==> config.mk <==
export PLATFORM = ihp-sg13g2
export DESIGN_NAME = lab7_mem_ctrl
export DESIGN_NICKNAME = d
export VERILOG_FILES = /design/src/rtl/lab7_pkg.sv /design/src/rtl/lab7_mem_ctrl_sync2.sv /design/src/rtl/lab7_mem_ctrl.sv
export SDC_FILE = /design/constraint.sdc
export NUM_CORES = 1
export LEC_CHECK = 0
export BUFFER_PORTS_ARGS = -buffer_cell sg13g2_buf_1
export CORE_MARGIN = 18
export CORE_UTILIZATION = 45
export DETAILED_ROUTE_END_ITERATION = 6
export PLACE_DENSITY = 0.76
export REMOVE_ABC_BUFFERS = 1
export SLEW_MARGIN = 20
export SYNTH_ARGS = -nofsm -noshare
export SYNTH_HDL_FRONTEND = slang
export SYNTH_SLANG_ARGS = --single-unit
==> constraint.sdc <==
create_clock -name clk -period 1 [get_ports clk]
set_input_delay 0.05 -clock clk [delete_from_list [all_inputs] [get_ports clk]]
set_output_delay 0.05 -clock clk [all_outputs]
set_load 0.02 [all_outputs]
==> src/rtl/lab7_pkg.sv <==
// Shared definitions for the lab 7 memory controller: CPU command codes,
// the two I/O addresses, FSM state encoding and the address/command decoder.
package lab7_pkg;

    localparam logic [1:0] MNONE  = 2'b00;
    localparam logic [1:0] MREAD  = 2'b01;
    localparam logic [1:0] MWRITE = 2'b10;

    localparam logic [8:0] LED_ADDR = 9'h100;
    localparam logic [8:0] SW_ADDR  = 9'h140;

    typedef enum logic [1:0] {
        IDLE    = 2'd0,
        DECODE  = 2'd1,
        RD_WAIT = 2'd2,
        DONE    = 2'd3
    } state_t;

    typedef enum logic [2:0] {
        OP_RAM_WR = 3'd0,
        OP_RAM_RD = 3'd1,
        OP_LED_WR = 3'd2,
        OP_SW_RD  = 3'd3,
        OP_ERR    = 3'd4
    } op_t;

    // Anything not explicitly legal (MNONE, cmd 11, unmapped address,
    // wrong direction on an I/O port) falls through to OP_ERR.
    function automatic op_t classify(input logic [1:0] cmd, input logic [8:0] addr);
        op_t op;
        op = OP_ERR;
        if (!addr[8]) begin
            if (cmd == MWRITE)
                op = OP_RAM_WR;
            else if (cmd == MREAD)
                op = OP_RAM_RD;
        end else if (addr == LED_ADDR && cmd == MWRITE) begin
            op = OP_LED_WR;
        end else if (addr == SW_ADDR && cmd == MREAD) begin
            op = OP_SW_RD;
        end
        return op;
    endfunction

endpackage

==> src/rtl/lab7_mem_ctrl_sync2.sv <==
// Two-flop synchronizer for asynchronous level inputs such as board switches.
module sync2 #(
    parameter int WIDTH = 8
) (
    input  logic             clk,
    input  logic             reset,
    input  logic [WIDTH-1:0] d,
    output logic [WIDTH-1:0] q
);

    logic [WIDTH-1:0] meta;

    // Shift the raw input through two stages every cycle to settle metastability.
    always_ff @(posedge clk or negedge reset) begin
        if (!reset) begin
            meta <= '0;
            q    <= '0;
        end else begin
            meta <= d;
            q    <= meta;
        end
    end

endmodule

==> src/rtl/lab7_mem_ctrl.sv <==
// CPU-side memory controller: decodes each request to the RAM, the LED
// register or the switch port, and returns a one-cycle ready pulse.
// RAM address/data come straight from the capture registers so they stay
// stable for the whole transaction.
module lab7_mem_ctrl
    import lab7_pkg::*;
(
    input  logic        clk,
    input  logic        reset,
    input  logic        req,
    input  logic [1:0]  mem_cmd,
    input  logic [8:0]  mem_addr,
    input  logic [15:0] write_data,
    output logic [15:0] read_data,
    output logic        ready,
    output logic        bus_err,
    output logic [7:0]  ram_addr,
    output logic [15:0] ram_din,
    output logic        ram_we,
    input  logic [15:0] ram_dout,
    input  logic [7:0]  SW,
    output logic [7:0]  LEDR
);

    state_t      state;
    logic [1:0]  cmd_q;
    logic [8:0]  addr_q;
    logic [15:0] wdata_q;
    logic [7:0]  sw_sync;
    op_t         op;

    sync2 #(.WIDTH(8)) u_sw_sync (
        .clk   (clk),
        .reset (reset),
        .d     (SW),
        .q     (sw_sync)
    );

    assign op       = classify(cmd_q, addr_q);
    assign ram_addr = addr_q[7:0];
    assign ram_din  = wdata_q;

    // Transaction FSM; ready and ram_we are registered one state ahead so they
    // are high exactly while the FSM sits in DONE / DECODE respectively.
    always_ff @(posedge clk or negedge reset) begin
        if (!reset) begin
            state     <= IDLE;
            cmd_q     <= MNONE;
            addr_q    <= '0;
            wdata_q   <= '0;
            read_data <= '0;
            ready     <= 1'b0;
            bus_err   <= 1'b0;
            ram_we    <= 1'b0;
            LEDR      <= '0;
        end else begin
            case (state)
                IDLE: begin
                    ready  <= 1'b0;
                    ram_we <= 1'b0;
                    if (req) begin
                        cmd_q   <= mem_cmd;
                        addr_q  <= mem_addr;
                        wdata_q <= write_data;
                        bus_err <= 1'b0;
                        ram_we  <= (classify(mem_cmd, mem_addr) == OP_RAM_WR);
                        state   <= DECODE;
                    end
                end
                DECODE: begin
                    ram_we <= 1'b0;
                    case (op)
                        OP_RAM_WR: begin
                            ready <= 1'b1;
                            state <= DONE;
                        end
                        OP_RAM_RD: begin
                            state <= RD_WAIT;
                        end
                        OP_LED_WR: begin
                            LEDR  <= wdata_q[7:0];
                            ready <= 1'b1;
                            state <= DONE;
                        end
                        OP_SW_RD: begin
                            read_data <= {8'h00, sw_sync};
                            ready     <= 1'b1;
                            state     <= DONE;
                        end
                        default: begin
                            bus_err <= 1'b1;
                            ready   <= 1'b1;
                            state   <= DONE;
                        end
                    endcase
                end
                RD_WAIT: begin
                    read_data <= ram_dout;
                    ready     <= 1'b1;
                    state     <= DONE;
                end
                DONE: begin
                    ready <= 1'b0;
                    state <= IDLE;
                end
                default: begin
                    ready  <= 1'b0;
                    ram_we <= 1'b0;
                    state  <= IDLE;
                end
            endcase
        end
    end

endmodule
==> ihp-sg13g2_excerpts/config.mk <==
# Some lines of ihp-sg13g2/config.mk
# A value set with ?= is a default, which the design's own settings replace.
export DONT_USE_CELLS += \
sg13g2_lgcp_1 \
sg13g2_sighold \
sg13g2_slgcp_1 \
sg13g2_dfrbp_2
export MIN_ROUTING_LAYER    ?= Metal2
export MAX_ROUTING_LAYER    ?= Metal5
==> ihp-sg13g2_excerpts/tech.lef <==
# Some lines of ihp-sg13g2/lef/sg13g2_tech.lef
LAYER Metal2
  TYPE ROUTING ;
  DIRECTION VERTICAL ;
  PITCH 0.48 ;
  WIDTH 0.20 ;
END Metal2
LAYER Metal3
  TYPE ROUTING ;
  DIRECTION HORIZONTAL ;
  PITCH 0.42 ;
  WIDTH 0.20 ;
END Metal3
LAYER Metal4
  TYPE ROUTING ;
  DIRECTION VERTICAL ;
  PITCH 0.48 ;
  WIDTH 0.20 ;
END Metal4
LAYER Metal5
  TYPE ROUTING ;
  DIRECTION HORIZONTAL ;
  PITCH 0.42 ;
  WIDTH 0.20 ;
END Metal5
# Some lines of ihp-sg13g2/lef/sg13g2_stdcell.lef
SITE CoreSite
  CLASS CORE ;
  SIZE 0.48 BY 3.78 ;
END CoreSite
==> ihp-sg13g2_excerpts/setRC.tcl <==
# Some lines of ihp-sg13g2/setRC.tcl
# Resistance in kohm and capacitance in pF, per um of wire. Final timing uses extracted values instead.
set_layer_rc -layer Metal2 -resistance 2.53519E-03 -capacitance 1.69121E-04
set_layer_rc -layer Metal3 -resistance 1.54329E-03 -capacitance 1.82832E-04
set_layer_rc -layer Metal4 -resistance 6.31424E-04 -capacitance 1.66454E-04
set_layer_rc -layer Metal5 -resistance 6.84051E-04 -capacitance 8.57431E-05
set_wire_rc -signal -resistance 2.07259E-03 -capacitance 1.73072E-04
set_wire_rc -clock -resistance 2.48603E-03 -capacitance 1.44812E-04
==> ihp-sg13g2_excerpts/cells.lib <==
/* Excerpt of the cell library that the flow read, with its values unchanged. Cells: for some kinds
   of gate, the type with the most instances after synthesis of run 1. Some cells of the worst setup
   path after synthesis of run 1 are included. Delay tables are given for some arcs of that path,
   cut to the rows and columns near its slews and loads. Where several tables fit an arc's edges,
   the slowest sets its delay; tables that set no delay on this path are left out. The other tables
   are samples, cut to their first index points. Everything else is left out. */
/* ihp-sg13g2/lib/sg13g2_stdcell_typ_1p20V_25C.lib */
library (sg13g2_stdcell_typ_1p20V_25C) {
  delay_model : table_lookup;
  capacitive_load_unit (1,pf);
  leakage_power_unit : "1pW";
  time_unit : "1ns";
  voltage_unit : "1V";
  nom_temperature : 25;
  nom_voltage : 1.2;
  operating_conditions (sg13g2_stdcell_typ_1p20V_25C) {
    process : 1;
    temperature : 25;
    voltage : 1.2;
  }
  lu_table_template (TIMING_DELAY_7x7ds1) {
    variable_1 : input_net_transition;
    variable_2 : total_output_net_capacitance;
  }
  power_lut_template (passive_POWER_7x1ds1) {
    variable_1 : input_transition_time;
  }
  cell (sg13g2_buf_4) {
    area : 14.5152;
    pin (X) {
      direction : "output";
      function : "A";
      timing () {
        related_pin : "A";
        timing_sense : positive_unate;
        timing_type : combinational;
        cell_fall (TIMING_DELAY_7x7ds1) {
          index_1 ("0.0186, 0.0966, 0.174");
          index_2 ("0.001, 0.0936, 0.156");
          values ( \
            "0.0624446, 0.126646, 0.162059", \
            "0.0998451, 0.165055, 0.200625", \
            "0.124525, 0.191821, 0.227359" \
          );
        }
      }
    }
    pin (A) {
      direction : "input";
      capacitance : 0.00370215;
    }
  }
  cell (sg13g2_dfrbpq_1) {
    area : 48.9888;
    cell_leakage_power : 510.516;
    pin (Q) {
      direction : "output";
      function : "IQ";
      timing () {
        related_pin : "CLK";
        timing_sense : non_unate;
        timing_type : rising_edge;
        cell_fall (TIMING_DELAY_7x7ds1) {
          index_1 ("0.0186, 0.0966");
          index_2 ("0.001, 0.0234");
          values ( \
            "0.154285, 0.209118", \
            "0.191894, 0.246853" \
          );
        }
      }
    }
    pin (CLK) {
      direction : "input";
      capacitance : 0.00276968;
      internal_power () {
        rise_power (passive_POWER_7x1ds1) {
          index_1 ("0.0186, 0.0966");
          values ( \
            "0.0110468, 0.0106605" \
          );
        }
      }
    }
    pin (D) {
      direction : "input";
      capacitance : 0.00141962;
    }
    pin (RESET_B) {
      direction : "input";
      capacitance : 0.00508666;
    }
    ff (IQ,IQN) {
      clear : "RESET_B'";
      clocked_on : "CLK";
      next_state : "D";
    }
  }
  cell (sg13g2_mux2_1) {
    area : 18.144;
    cell_leakage_power : 246.339;
    pin (X) {
      direction : "output";
      function : "(!S*A0)+(S*A1)";
      timing () {
        related_pin : "S";
        timing_sense : negative_unate;
        timing_type : combinational;
        when : "(A0 * !A1)";
        cell_fall (TIMING_DELAY_7x7ds1) {
          index_1 ("0.174, 0.3294, 0.6408");
          index_2 ("0.001, 0.0234");
          values ( \
            "0.193266, 0.259153", \
            "0.223782, 0.289763", \
            "0.268417, 0.334422" \
          );
        }
      }
    }
    pin (A0) {
      direction : "input";
      capacitance : 0.00278055;
    }
    pin (A1) {
      direction : "input";
      capacitance : 0.00288461;
    }
    pin (S) {
      direction : "input";
      capacitance : 0.00505031;
    }
  }
  cell (sg13g2_nand2_1) {
    area : 7.2576;
    cell_leakage_power : 81.2456;
    pin (Y) {
      direction : "output";
      function : "!(A*B)";
    }
    pin (A) {
      direction : "input";
      capacitance : 0.00288593;
    }
    pin (B) {
      direction : "input";
      capacitance : 0.00297812;
    }
  }
  cell (sg13g2_nand4_1) {
    area : 10.8864;
    pin (Y) {
      direction : "output";
      function : "!(A*B*C*D)";
      timing () {
        related_pin : "C";
        timing_sense : negative_unate;
        timing_type : combinational;
        cell_fall (TIMING_DELAY_7x7ds1) {
          index_1 ("0.0186, 0.0966, 0.174");
          index_2 ("0.001, 0.0234");
          values ( \
            "0.0791897, 0.257114", \
            "0.10484, 0.287102", \
            "0.122763, 0.31317" \
          );
        }
      }
    }
    pin (A) {
      direction : "input";
      capacitance : 0.00287103;
    }
    pin (B) {
      direction : "input";
      capacitance : 0.00301034;
    }
    pin (C) {
      direction : "input";
      capacitance : 0.00302907;
    }
    pin (D) {
      direction : "input";
      capacitance : 0.00299934;
    }
  }
  cell (sg13g2_nor3_2) {
    area : 16.3296;
    pin (Y) {
      direction : "output";
      function : "!(A+B+C)";
      timing () {
        related_pin : "A";
        timing_sense : negative_unate;
        timing_type : combinational;
        cell_rise (TIMING_DELAY_7x7ds1) {
          index_1 ("0.0186, 0.0966");
          index_2 ("0.001, 0.0468");
          values ( \
            "0.0698204, 0.274513", \
            "0.0948904, 0.301871" \
          );
        }
      }
    }
    pin (A) {
      direction : "input";
      capacitance : 0.00575969;
    }
    pin (B) {
      direction : "input";
      capacitance : 0.0057518;
    }
    pin (C) {
      direction : "input";
      capacitance : 0.00557185;
    }
  }
  cell (sg13g2_nor4_2) {
    area : 21.7728;
    pin (Y) {
      direction : "output";
      function : "!(A+B+C+D)";
      timing () {
        related_pin : "A";
        timing_sense : negative_unate;
        timing_type : combinational;
        cell_rise (TIMING_DELAY_7x7ds1) {
          index_1 ("0.0186, 0.0966");
          index_2 ("0.001, 0.0468");
          values ( \
            "0.111204, 0.386114", \
            "0.13666, 0.41212" \
          );
        }
      }
    }
    pin (A) {
      direction : "input";
      capacitance : 0.00575888;
    }
    pin (B) {
      direction : "input";
      capacitance : 0.00571716;
    }
    pin (C) {
      direction : "input";
      capacitance : 0.00567206;
    }
    pin (D) {
      direction : "input";
      capacitance : 0.00553397;
    }
  }
}
The excerpt's cells in the synthesized netlist of run 1
- cells by type (cell type ; number ; area of all instances (µm²)):
    dfrbpq_1 ; 72 ; 3527.2
    mux2_1 ; 33 ; 598.8
    nand2_1 ; 20 ; 145.2
    nor4_2 ; 2 ; 43.5
    nor3_2 ; 2 ; 32.7
    buf_4 ; 2 ; 29.0
    nand4_1 ; 1 ; 10.9
    other types (18) ; 81 ; 709.4
    all cells ; 213 ; 5096.6

Cell delays on the worst setup path before layout of run 1
No wires, ideal clock.
- path type: reg2reg
- launch clock arrival: 0.0000 ns
- arcs (cell type ; arc ; edge in and out ; input slew (ns) ; load (pF) ; arc delay (ns)):
    dfrbpq_1 ; CLK to Q ; rise to fall ; 0.0000 ; 0.0109 ; 0.1695
    nor4_2 ; A to Y ; fall to rise ; 0.0429 ; 0.0031 ; 0.1320
    nand4_1 ; C to Y ; rise to fall ; 0.0912 ; 0.0036 ; 0.1237
    buf_4 ; A to X ; fall to fall ; 0.0846 ; 0.0227 ; 0.1093
    nor3_2 ; A to Y ; fall to rise ; 0.0341 ; 0.0408 ; 0.2530
    mux2_1 ; S to X ; rise to fall ; 0.2872 ; 0.0014 ; 0.2168
- arrival: 1.0042 ns
- required time: 0.8778 ns
- path slack: -0.1264 ns

==> out/qor.yml, run 1 <==
status:
  status: "finished, violations left"
  violations: "max-fanout violations, negative setup slack"
sta:
  drv_fanout: 1
  period_share_pct: 111.8
  fin_crit_ns: 1.118
  finClkSkew_ns: 0.003997
  tightest_slew_ns: 0.2322
  finalSetupViolations: 24
  rsz0062_at_grt: "true"
  worst_slack_ns: -0.1178
  final_hold_viol_count: 0
  final_max_slew_viol_count: 0
  tns_ns: -1.961
  fmax_mhz: 894.6
  holdWs_ns: 0.02036
  relSlewSlack_pct: 90.74
die:
  tap_cells: 0
  die_w_um: 142.4
  core_area_um2: 10830
  die_y_um: 142.4
  start_util_pct: 47.08
  rows: 27
  io_pins: 105
  die_area_um2: 20280
route:
  routed_via_density: 5.263
  first_iter_violations: 118
  wl_um: 10460
  drt-wirelength-per-cell_um: 25.26
  firstDrtPassIters: 4
  final_antenna_net_count: 0
  dr_total_vias: 2179
  routed-wl-metal3_um: 4015
  wl_metal4_um: 221
  drc: 0
  routedLengthmetal2_um: 6217
pwr:
  p_switching_uw: 2522
  peakVddDrop_v: 0.01150
  p_int_uw: 7566
  clkPwrFrac_pct: 19.7
  p_per_area_nw_per_um2: 1363
  power_uw: 10090
  seqPwrFrac_pct: 55.4
  power_leakage_uw: 0.2809
  swShare_pct: 25.00
  power.share.combinational_pct: 24.9
setup_path:
  cp-end-kind: "flip-flop"
  crit_required_ns: 1.18
  max_stage_delay_ns: 0.19
  worstSetupStartpointType: "flip-flop"
  rrSetupSlack_ns: -0.12
  regToRegStartpoint: "addr_q[5]"
  crit_path_max_fanout: 8
  path_cells: "nor4_2 -> nand4_1 -> buf_4 -> or4_1 -> buf_8 -> a221oi_1"
  cp_num_buf_inv: 2
  path_delay_family: "simple AND/OR/NAND/NOR gates"
  worst_r2r_endpoint: "read_data[2]"
  crit_type: "reg -> reg"
  reg2reg_depth: 6
  slowest_stage: "dfrbpq_2"
  cp.arrival_ns: 1.30
synthesis:
  netlist_area_um2: 5097
  syn_inst: 213
  synth_top_area_share_pct: 69.21
  ys_top_cells_by_area: "dfrbpq_1, mux2_1, nand2_1, nor2_1, a221oi_1"
  synth_largest_area_cell: "dfrbpq_1"
  yosysWarnings: 1
  synth.distinct_cells: 25
  avgSynthCellArea_um2: 23.93
  ys_ff_latch: 72
  ys_seq_area_share_pct: 69.21
clocking:
  clockBufferDepth: 2
  clk_pin_slew_ns: 0.03
  cts_tree: "built"
  cts_sinks: 72
  root_buffer: "buf_4"
  clk_latency_ns: 0.33
  numCtsBuffers: 17
  cts.htree.levels: 4
global_routing:
  track_usage_pct: 7.238
  antenna_found_initial: 0
  grt_pass1_vias: 2314
  grt_pass1_wl_um: 15750
  grt_max_degree: 17
  grt_overflow: 0
final_layout:
  n_fill_cell: 479
  n_antenna_cell: 0
  layout.cells.non_filler: 414
  layout_common_cells: "buf_1, dfrbpq_1, dlygate4sd3_1"
  drive_above_1_share_pct: 10.63
  areaGrowthSynthToFinish_pct: 45.25
  finalNetCount: 462
  final_common_cell: "buf_1"
  finalInstanceArea_um2: 7403
hold_path:
  hp-class: "in -> async"
placed_design:
  port-buffer-count: 104
  place_area_um2: 6095
  place.gp.congestion: 0.5178
  dp.cells: 336
  dp_hpwl_um: 7612
run:
  max_cap_viol_count: 0
==> layer usage <==
layer | part of all wire [%] | global-route usage (%) | vias to the layer above
Metal2 | 59 | 19.96 | 971
Metal3 | 38 | 10.14 | 28
Metal4 | 2.1 | 0 | 2
Metal1 | - | - | 1178
Metal5 | 0.038 | 0 | -
==> power by group through the flow <==
stage / clock (uW) / sequential [uW] / combinational [uW]
6_report: 1990 / 5590 / 2510
4_1_cts: 2020 / 5580 / 2520
3_5_place_dp: 0 / 5610 / 2380
3_3_place_gp: 0 / 5570 / 2330
2_1_floorplan: 0 / 6050 / 939
5_1_grt: 2150 / 5660 / 2750
==> worst reg2reg max path, delay by kind of cell (launching register included) <==
family                 cells  stage delay (ns)
flip-flops                 1             0.19
buffers and inverters      2             0.21
AO/OA/AOI/OAI              1             0.15
AND/OR/NAND/NOR            3             0.42
==> cell type report <==
type	count	area, um2	area share, %
sequential	72	3531	47.70
timing repair buffer	192	1994	26.94
multi-input combinational	112	1366	18.46
clock buffer	17	391.9	5.294
inverter	13	76.20	1.029
clock inverter	8	43.55	0.5882
==> Yosys cell counts <==
cell type / count
buf_1: 14
a22oi_1: 1
inv_1: 12
nor2_1: 18
a221oi_1: 8
inv_4: 1
nor3_1: 1
o21ai_1: 12
nor3_2: 2
mux2_1: 33
nor4_2: 2
nand2_2: 1
nor2_2: 1
nand2b_1: 3
nand4_1: 1
mux2_2: 1
buf_4: 2
or2_1: 2
a21o_1: 1
nand3b_1: 1
nor4_1: 1
dfrbpq_1: 72
a21oi_1: 2
or4_1: 1
nand2_1: 20
==> state kept, by name (all words and copies together) (netlist names) <==
name	count
state	2
cmd_q	2
read_data	16
u_sw_sync.meta	8
bus_err	1
ram_din	16
addr_q	9
LEDR	8
ram_we	1
u_sw_sync.q	8
ready	1
==> metrics by stage <==
step / worst slack [ns] / util [%]
floorplan: -0.3718 / -
global placement: -0.1350 / 56.29
detailed placement: -0.1595 / 56.29
CTS: -0.1106 / 68.26
global route: -0.1898 / 68.38
finish: -0.1178 / 68.38
==> what timing repair did <==
| action | CTS | global route |
|---|---|---|
| setup endpoints to repair | 24 | 51 |
| pin swaps | 17 | 9 |
| hold endpoints to repair | 53 | 0 |
| gates resized for setup | 2 | 2 |
| setup buffers | 0 | 1 |
| hold buffers | 52 | 0 |
==> worst max-delay path by stage <==
stage	startpoint	to	slack, ns	cells after the start
after floorplan	state[1]	ram_we	-0.37	4
after detailed placement	addr_q[1]	read_data[3]	-0.16	6
final	addr_q[5]	read_data[2]	-0.12	6
after global placement	addr_q[1]	read_data[5]	-0.14	6
after global routing	addr_q[5]	read_data[2]	-0.19	6
after CTS	addr_q[5]	read_data[3]	-0.11	6
==> cells by family after synthesis <==
logic type | after synthesis | share of synthesized area [%]
muxes | 34 | 12.14
buffers and inverters | 29 | 4.058
and+or+nand+nor | 54 | 9.363
AOI/OAI and AO/OA | 24 | 5.232
DFF | 72 | 69.21
(Power assumes the default switching activity.)
==> run 2, diff against run 1 <==
--- a/config.mk
+++ b/config.mk
@@ -10,8 +10,8 @@
 export CORE_UTILIZATION = 45
 export DETAILED_ROUTE_END_ITERATION = 6
 export PLACE_DENSITY = 0.76
-export REMOVE_ABC_BUFFERS = 1
 export SLEW_MARGIN = 20
 export SYNTH_ARGS = -nofsm -noshare
 export SYNTH_HDL_FRONTEND = slang
 export SYNTH_SLANG_ARGS = --single-unit
+export TNS_END_PERCENT = 20
==> run 2 against run 1 <==
Net effect: the run still ends with max-fanout violations, negative setup slack unresolved; final cell count up 1.4%; clock-buffer cell count did not move; die area unchanged; combinational power grew 3%; sequential power barely moved.
==> out/qor.yml, run 2 (synthesis results as in run 1) <==
placed_design:
  port-buffer-count: 104  # unchanged
  place_area_um2: 6202  # +1.8%
  place.gp.congestion: 0.5337  # +3.1%
  dp.cells: 343  # +2.1%
  dp_slack_ns: -0.1644  # -0.004903 ns
  dp_hpwl_um: 7848  # +3.1%
pwr:
  seqPwrFrac_pct: 55.0  # -0.4 points
  swShare_pct: 24.96  # -0.038 points
  p_switching_uw: 2536  # +0.57%
  power_leakage_uw: 0.2740  # -2.4%
  power.share.combinational_pct: 25.5  # +0.6 points
  p_int_uw: 7624  # +0.77%
  clkPwrFrac_pct: 19.6  # about the same
  p_per_area_nw_per_um2: 1355  # -0.57%
  peakVddDrop_v: 0.01890  # +64%
route:
  wl_um: 10840  # +3.6%
  first_iter_violations: 73  # -38%
  routedLengthmetal2_um: 6370  # +2.5%
  wl_metal4_um: 240  # +8.6%
  routed_via_density: 5.257  # -0.12%
  final_antenna_net_count: 0  # unchanged
  firstDrtPassIters: 4  # unchanged
  drt-wirelength-per-cell_um: 25.80  # +2.1%
  dr_total_vias: 2208  # +1.3%
  drc: 0  # unchanged
  routed-wl-metal3_um: 4225  # +5.2%
synthesis:
  synthesis.nets: 267
clocking:
  root_buffer: "buf_4"
  clk_pin_slew_ns: 0.03  # about the same
  numCtsBuffers: 17  # unchanged
  cts_sinks: 72  # unchanged
  clockBufferDepth: 2  # unchanged
  cts_tree: "built"
  clk_latency_ns: 0.33  # about the same
  cts_setup_buffers: 0  # unchanged
  cts.htree.levels: 4  # unchanged
setup_path:
  path_cells: "nor4_2 -> nand4_1 -> buf_2 -> buf_2 -> nor3_2 -> buf_8 -> mux2_1"
  crit_path_max_fanout: 8  # unchanged
  rrSetupSlack_ns: -0.12  # about the same
  worstSetupStartpointType: "flip-flop"
  cp-end-kind: "flip-flop"
  startpoint: "addr_q[1]"
  reg2reg_depth: 7  # +1
  max_stage_delay_ns: 0.19  # about the same
  slowest_stage: "dfrbpq_2"
  cp_num_buf_inv: 3  # +1
  worst_r2r_endpoint: "LEDR[0]"
  cp.arrival_ns: 1.33  # +0.03 ns
  crit_top_cell: "buf_2"
  crit_cells: 7  # +1
  regToRegStartpoint: "addr_q[1]"
  crit_required_ns: 1.21  # +0.03 ns
  cp-endpoint: "LEDR[0]"
  path_delay_family: "simple AND/OR/NAND/NOR gates"
  crit_type: "reg -> reg"
hold_path:
  hp-class: "in -> async"
run:
  max_cap_viol_count: 0  # unchanged
status:
  status: "finished, violations left"
  violations: "max-fanout violations, negative setup slack"
sta:
  period_share_pct: 111.9  # about the same
  tightest_slew_ns: 0.2679  # +0.03573 ns
  rsz0062_at_grt: "true"
  fmax_mhz: 893.7  # about the same
  relSlewSlack_pct: 89.32  # -1.4 points
  final_max_slew_viol_count: 0  # unchanged
  fin_crit_ns: 1.119  # +0.001056 ns
  worst_slack_ns: -0.1189  # -0.001056 ns
  finalSetupViolations: 24  # unchanged
  holdWs_ns: 0.02985  # +0.009495 ns
  final_hold_viol_count: 0  # unchanged
  finClkSkew_ns: 0.004010  # +0.00001257 ns
  drv_fanout: 1  # unchanged
die:
  core_area_um2: 10830  # unchanged
  tap_cells: 0  # unchanged
  die_w_um: 142.4  # unchanged
  die_area_um2: 20280  # unchanged
  start_util_pct: 47.08  # unchanged
  rows: 27  # unchanged
  io_pins: 105  # unchanged
  die_y_um: 142.4  # unchanged
global_routing:
  grt_pass1_vias: 2443  # +5.6%
  grt_pass1_wl_um: 16760  # +6.4%
  track_usage_pct: 7.736  # +0.50 points
  grt_max_degree: 17  # unchanged
  grt_overflow: 0  # unchanged
  antenna_found_initial: 0  # unchanged
final_layout:
  layout.cells.non_filler: 420  # +1.4%
  final_common_cell: "buf_1"
  areaGrowthSynthToFinish_pct: 47.13
  finalInstanceArea_um2: 7499  # +1.3%
  finalNetCount: 468  # +1.3%
  drive_above_1_share_pct: 11.19  # +0.56 points
  n_antenna_cell: 0  # unchanged
  layout_common_cells: "buf_1, dfrbpq_1, dlygate4sd3_1"
[run 2: worst min path at each step]
stage | to | slack (ns) | cells past startpoint
CTS | ram_din[3] | 0.03 | 1
global route | ram_din[3] | 0.03 | 1
finish | ram_din[3] | 0.03 | 1
detailed placement | u_sw_sync.meta[4] | 0.13 | 1
global placement | u_sw_sync.meta[3] | 0.13 | 1
floorplan | u_sw_sync.meta[0] | 0.08 | 0
[run 2: cell type report]
| class | instances | area [um2] |
|---|---|---|
| flip-flops and latches | 72 | 3529 |
| fillers | 472 | 3328 |
| repair buffers | 198 | 2096 |
| multi-input cells | 112 | 1363 |
| clock buffers | 17 | 391.9 |
| inverters | 13 | 76.20 |
| clock inverters | 8 | 43.55 |
[run 2: worst reg2reg max path, stage by stage, from the launching register on]
cell and delay [ns]:
dfrbpq_2 0.19, nor4_2 0.15, nand4_1 0.11, buf_2 0.11, buf_2 0.08, nor3_2 0.10, buf_8 0.12, mux2_1 0.16
[run 2: timing repair]
action                                 4_1_cts  5_1_grt
pin swaps                                   14        1
hold buffers                                52        0
gates resized for setup                      2        1
setup endpoints to repair                   24       24
endpoints found under the hold margin       53        0
[run 2: routing by layer]
metal | part of all wire [%] | GRT usage, % | vias up
Metal1 | - | - | 1191
Metal2 | 59 | 21.16 | 985
Metal3 | 39 | 10.76 | 32
Metal4 | 2.2 | 0.2766 | 0
Metal5 | 0 | 0 | -
[run 2: power groups by stage]
stage	sequential (uW)	clock [uW]	combinational (uW)
final	5590	1990	2590
after global routing	5670	2160	2830
after CTS	5590	2030	2600
after detailed placement	5620	0	2460
after global placement	5580	0	2400
after floorplan	5950	0	1110
[run 2: per-stage QoR]
stage	power (uW)	utilization (%)	TNS (ns)
6_report	10160	69.26	-2.028
3_3_place_gp	7976	57.15	-2.250
4_1_cts	10230	69.25	-2.360
3_5_place_dp	8080	57.28	-3.291
2_1_floorplan	7055	-	-1.641
5_1_grt	10660	69.26	-3.747
==> run 3, diff against run 2 <==
--- a/config.mk
+++ b/config.mk
@@ -10,6 +10,7 @@
 export CORE_UTILIZATION = 45
 export DETAILED_ROUTE_END_ITERATION = 6
 export PLACE_DENSITY = 0.76
+export SETUP_SLACK_MARGIN = 0.15
 export SLEW_MARGIN = 20
 export SYNTH_ARGS = -nofsm -noshare
 export SYNTH_HDL_FRONTEND = slang
==> run 3 against run 2 <==
Net effect: the run still ends with max-fanout violations, negative setup slack unresolved; flip-flop and latch count unchanged; worst hold slack improved by 0.0024 ns; clock power is essentially flat; global-route usage is 0.22 points higher; utilization rose by 0.54 points; clock skew about the same; routed wire length up 4.1%; sequential share of layout area down 0.31 points; first-iteration DRC count up 41%; clock-buffer cell count unchanged; critical endpoint is now LEDR[6]; largest cell class unchanged.
==> out/qor.yml, run 3 (synthesis results as in run 1) <==
sta:
  tightest_slew_ns: 0.2627  # -0.005218 ns
  holdWs_ns: 0.03223  # +0.002376 ns
  rsz0062_at_grt: "true"
  relSlewSlack_pct: 89.52  # +0.21 points
  drv_fanout: 1  # unchanged
  period_share_pct: 117.1  # +5.2 points
  finalSetupViolations: 24  # unchanged
  finClkSkew_ns: 0.003673  # -0.0003370 ns
  final_max_slew_viol_count: 0  # unchanged
  final_hold_viol_count: 0  # unchanged
  fmax_mhz: 853.7  # -4.5%
  worst_slack_ns: -0.1713  # -0.05245 ns
  tns_ns: -3.617  # -1.590 ns
  fin_crit_ns: 1.171  # +0.05245 ns
hold_path:
  hp-class: "in -> async"
setup_path:
  startpoint: "addr_q[1]"
  cp.arrival_ns: 1.38  # +0.05 ns
  crit_required_ns: 1.21  # about the same
  crit_path_max_fanout: 8  # unchanged
  path_delay_family: "simple AND/OR/NAND/NOR gates"
  cp-end-kind: "flip-flop"
  max_stage_delay_ns: 0.19  # about the same
  slowest_stage: "dfrbpq_2"
  crit_top_cell: "buf_2"
  reg2reg_depth: 7  # unchanged
  crit_type: "reg -> reg"
  regToRegStartpoint: "addr_q[1]"
  rrSetupSlack_ns: -0.17  # -0.05 ns
  worstSetupStartpointType: "flip-flop"
  worst_r2r_endpoint: "LEDR[6]"
  cp_num_buf_inv: 3  # unchanged
  path_cells: "nor4_2 -> nand4_1 -> buf_2 -> buf_2 -> nor3_2 -> buf_8 -> mux2_1"
global_routing:
  grt_pass1_wl_um: 17140  # +2.3%
  antenna_found_initial: 0  # unchanged
  track_usage_pct: 7.952  # +0.22 points
  grt_pass1_vias: 2427  # -0.65%
  grt_max_degree: 17  # unchanged
  grt_overflow: 0  # unchanged
final_layout:
  n_antenna_cell: 0  # unchanged
  finalNetCount: 469  # +0.21%
  n_fill_cell: 469  # -0.64%
  layout_common_cells: "buf_1, dfrbpq_1, dlygate4sd3_1"
  final_util_pct: 69.80  # +0.54 points
  drive_above_1_share_pct: 13.06  # +1.9 points
  areaGrowthSynthToFinish_pct: 48.27
  final_common_cell: "buf_1"
status:
  violations: "max-fanout violations, negative setup slack"
  status: "finished, violations left"
die:
  tap_cells: 0  # unchanged
  die_y_um: 142.4  # unchanged
  rows: 27  # unchanged
  start_util_pct: 47.08  # unchanged
  die_area_um2: 20280  # unchanged
  die_w_um: 142.4  # unchanged
  core_area_um2: 10830  # unchanged
  io_pins: 105  # unchanged
clocking:
  cts.htree.levels: 4  # unchanged
  clk_pin_slew_ns: 0.03  # about the same
  numCtsBuffers: 17  # unchanged
  root_buffer: "buf_4"
  cts_sinks: 72  # unchanged
  clockBufferDepth: 2  # unchanged
  clk_latency_ns: 0.33  # about the same
  cts_tree: "built"
route:
  wl_metal4_um: 376  # +57%
  routedLengthmetal2_um: 6587  # +3.4%
  drc: 0  # unchanged
  drt-wirelength-per-cell_um: 26.81  # +3.9%
  wl_um: 11290  # +4.1%
  firstDrtPassIters: 4  # unchanged
  final_antenna_net_count: 0  # unchanged
  routed-wl-metal3_um: 4322  # +2.3%
  routed_via_density: 5.382  # +2.4%
  first_iter_violations: 103  # +41%
  dr_total_vias: 2266  # +2.6%
placed_design:
  port-buffer-count: 104  # unchanged
  dp_hpwl_um: 7848  # unchanged
  place.gp.congestion: 0.5337  # unchanged
pwr:
  power_leakage_uw: 0.2713  # -0.99%
  p_per_area_nw_per_um2: 1359  # +0.28%
  peakVddDrop_v: 0.01017  # -46%
run:
  max_cap_viol_count: 0  # unchanged
synthesis:
  synthesis.nets: 267  # unchanged
[run 3: cell count changes in the layout (fill, tap and decap cells not counted)]
cell      delta
nor4_2       +1
buf_2        +5
buf_8        +3
nor4_1       -1
dfrbpq_2     +2
buf_4        -3
dfrbpq_1     -2
buf_1        -4
[run 3: final cells by class]
| class | count | area [um2] | area share, % |
|---|---|---|---|
| flip-flops and latches | 72 | 3533 | 46.75 |
| multi-input cells | 112 | 1374 | 18.18 |
| clock inverters | 8 | 43.55 | 0.5762 |
| clock buffers | 17 | 391.9 | 5.186 |
| repair buffers | 199 | 2139 | 28.31 |
| inverters | 13 | 76.20 | 1.008 |
[run 3: routing by layer]
| layer | track usage (%) | vias up | part of all wire (%) |
|---|---|---|---|
| Metal5 | 0 | - | 0 |
| Metal4 | 0.1383 | 0 | 3.3 |
| Metal3 | 10.64 | 50 | 38 |
| Metal2 | 22.45 | 1023 | 58 |
| Metal1 | - | 1193 | - |
[run 3: worst max-delay path by stage]
stage,end,slack (ns),cells after the start
floorplan,LEDR[0],-0.1,5
global placement,LEDR[4],-0.10,7
detailed placement,read_data[0],-0.16,6
CTS,LEDR[6],-0.14,7
global route,LEDR[1],-0.25,7
finish,LEDR[6],-0.17,7
[run 3: repair_timing]
action / in CTS / in global routing
setup buffers: 0 / 1
hold endpoints to repair: 53 / 0
resized for setup: 7 / 7
setup endpoints to repair: 47 / 56
pin swaps: 14 / 14
hold buffers: 52 / 0
[run 3: power breakdown]
part	switching [uW]	internal, uW
Combinational	1440	1230
Clock	764	1230
Sequential	378	5220
Total	2580	7680
[run 3: per-stage QoR]
step | power, uW | setup WS (ns) | area [um2] | std cells
global placement | 7976 | -0.1046 | 6187 | 341
finish | 10270 | -0.1713 | 7557 | 421
global route | 10760 | -0.2522 | 7557 | 421
CTS | 10270 | -0.1360 | 7528 | 420
floorplan | 7055 | -0.09699 | 5097 | 213
detailed placement | 8080 | -0.1644 | 6202 | 343
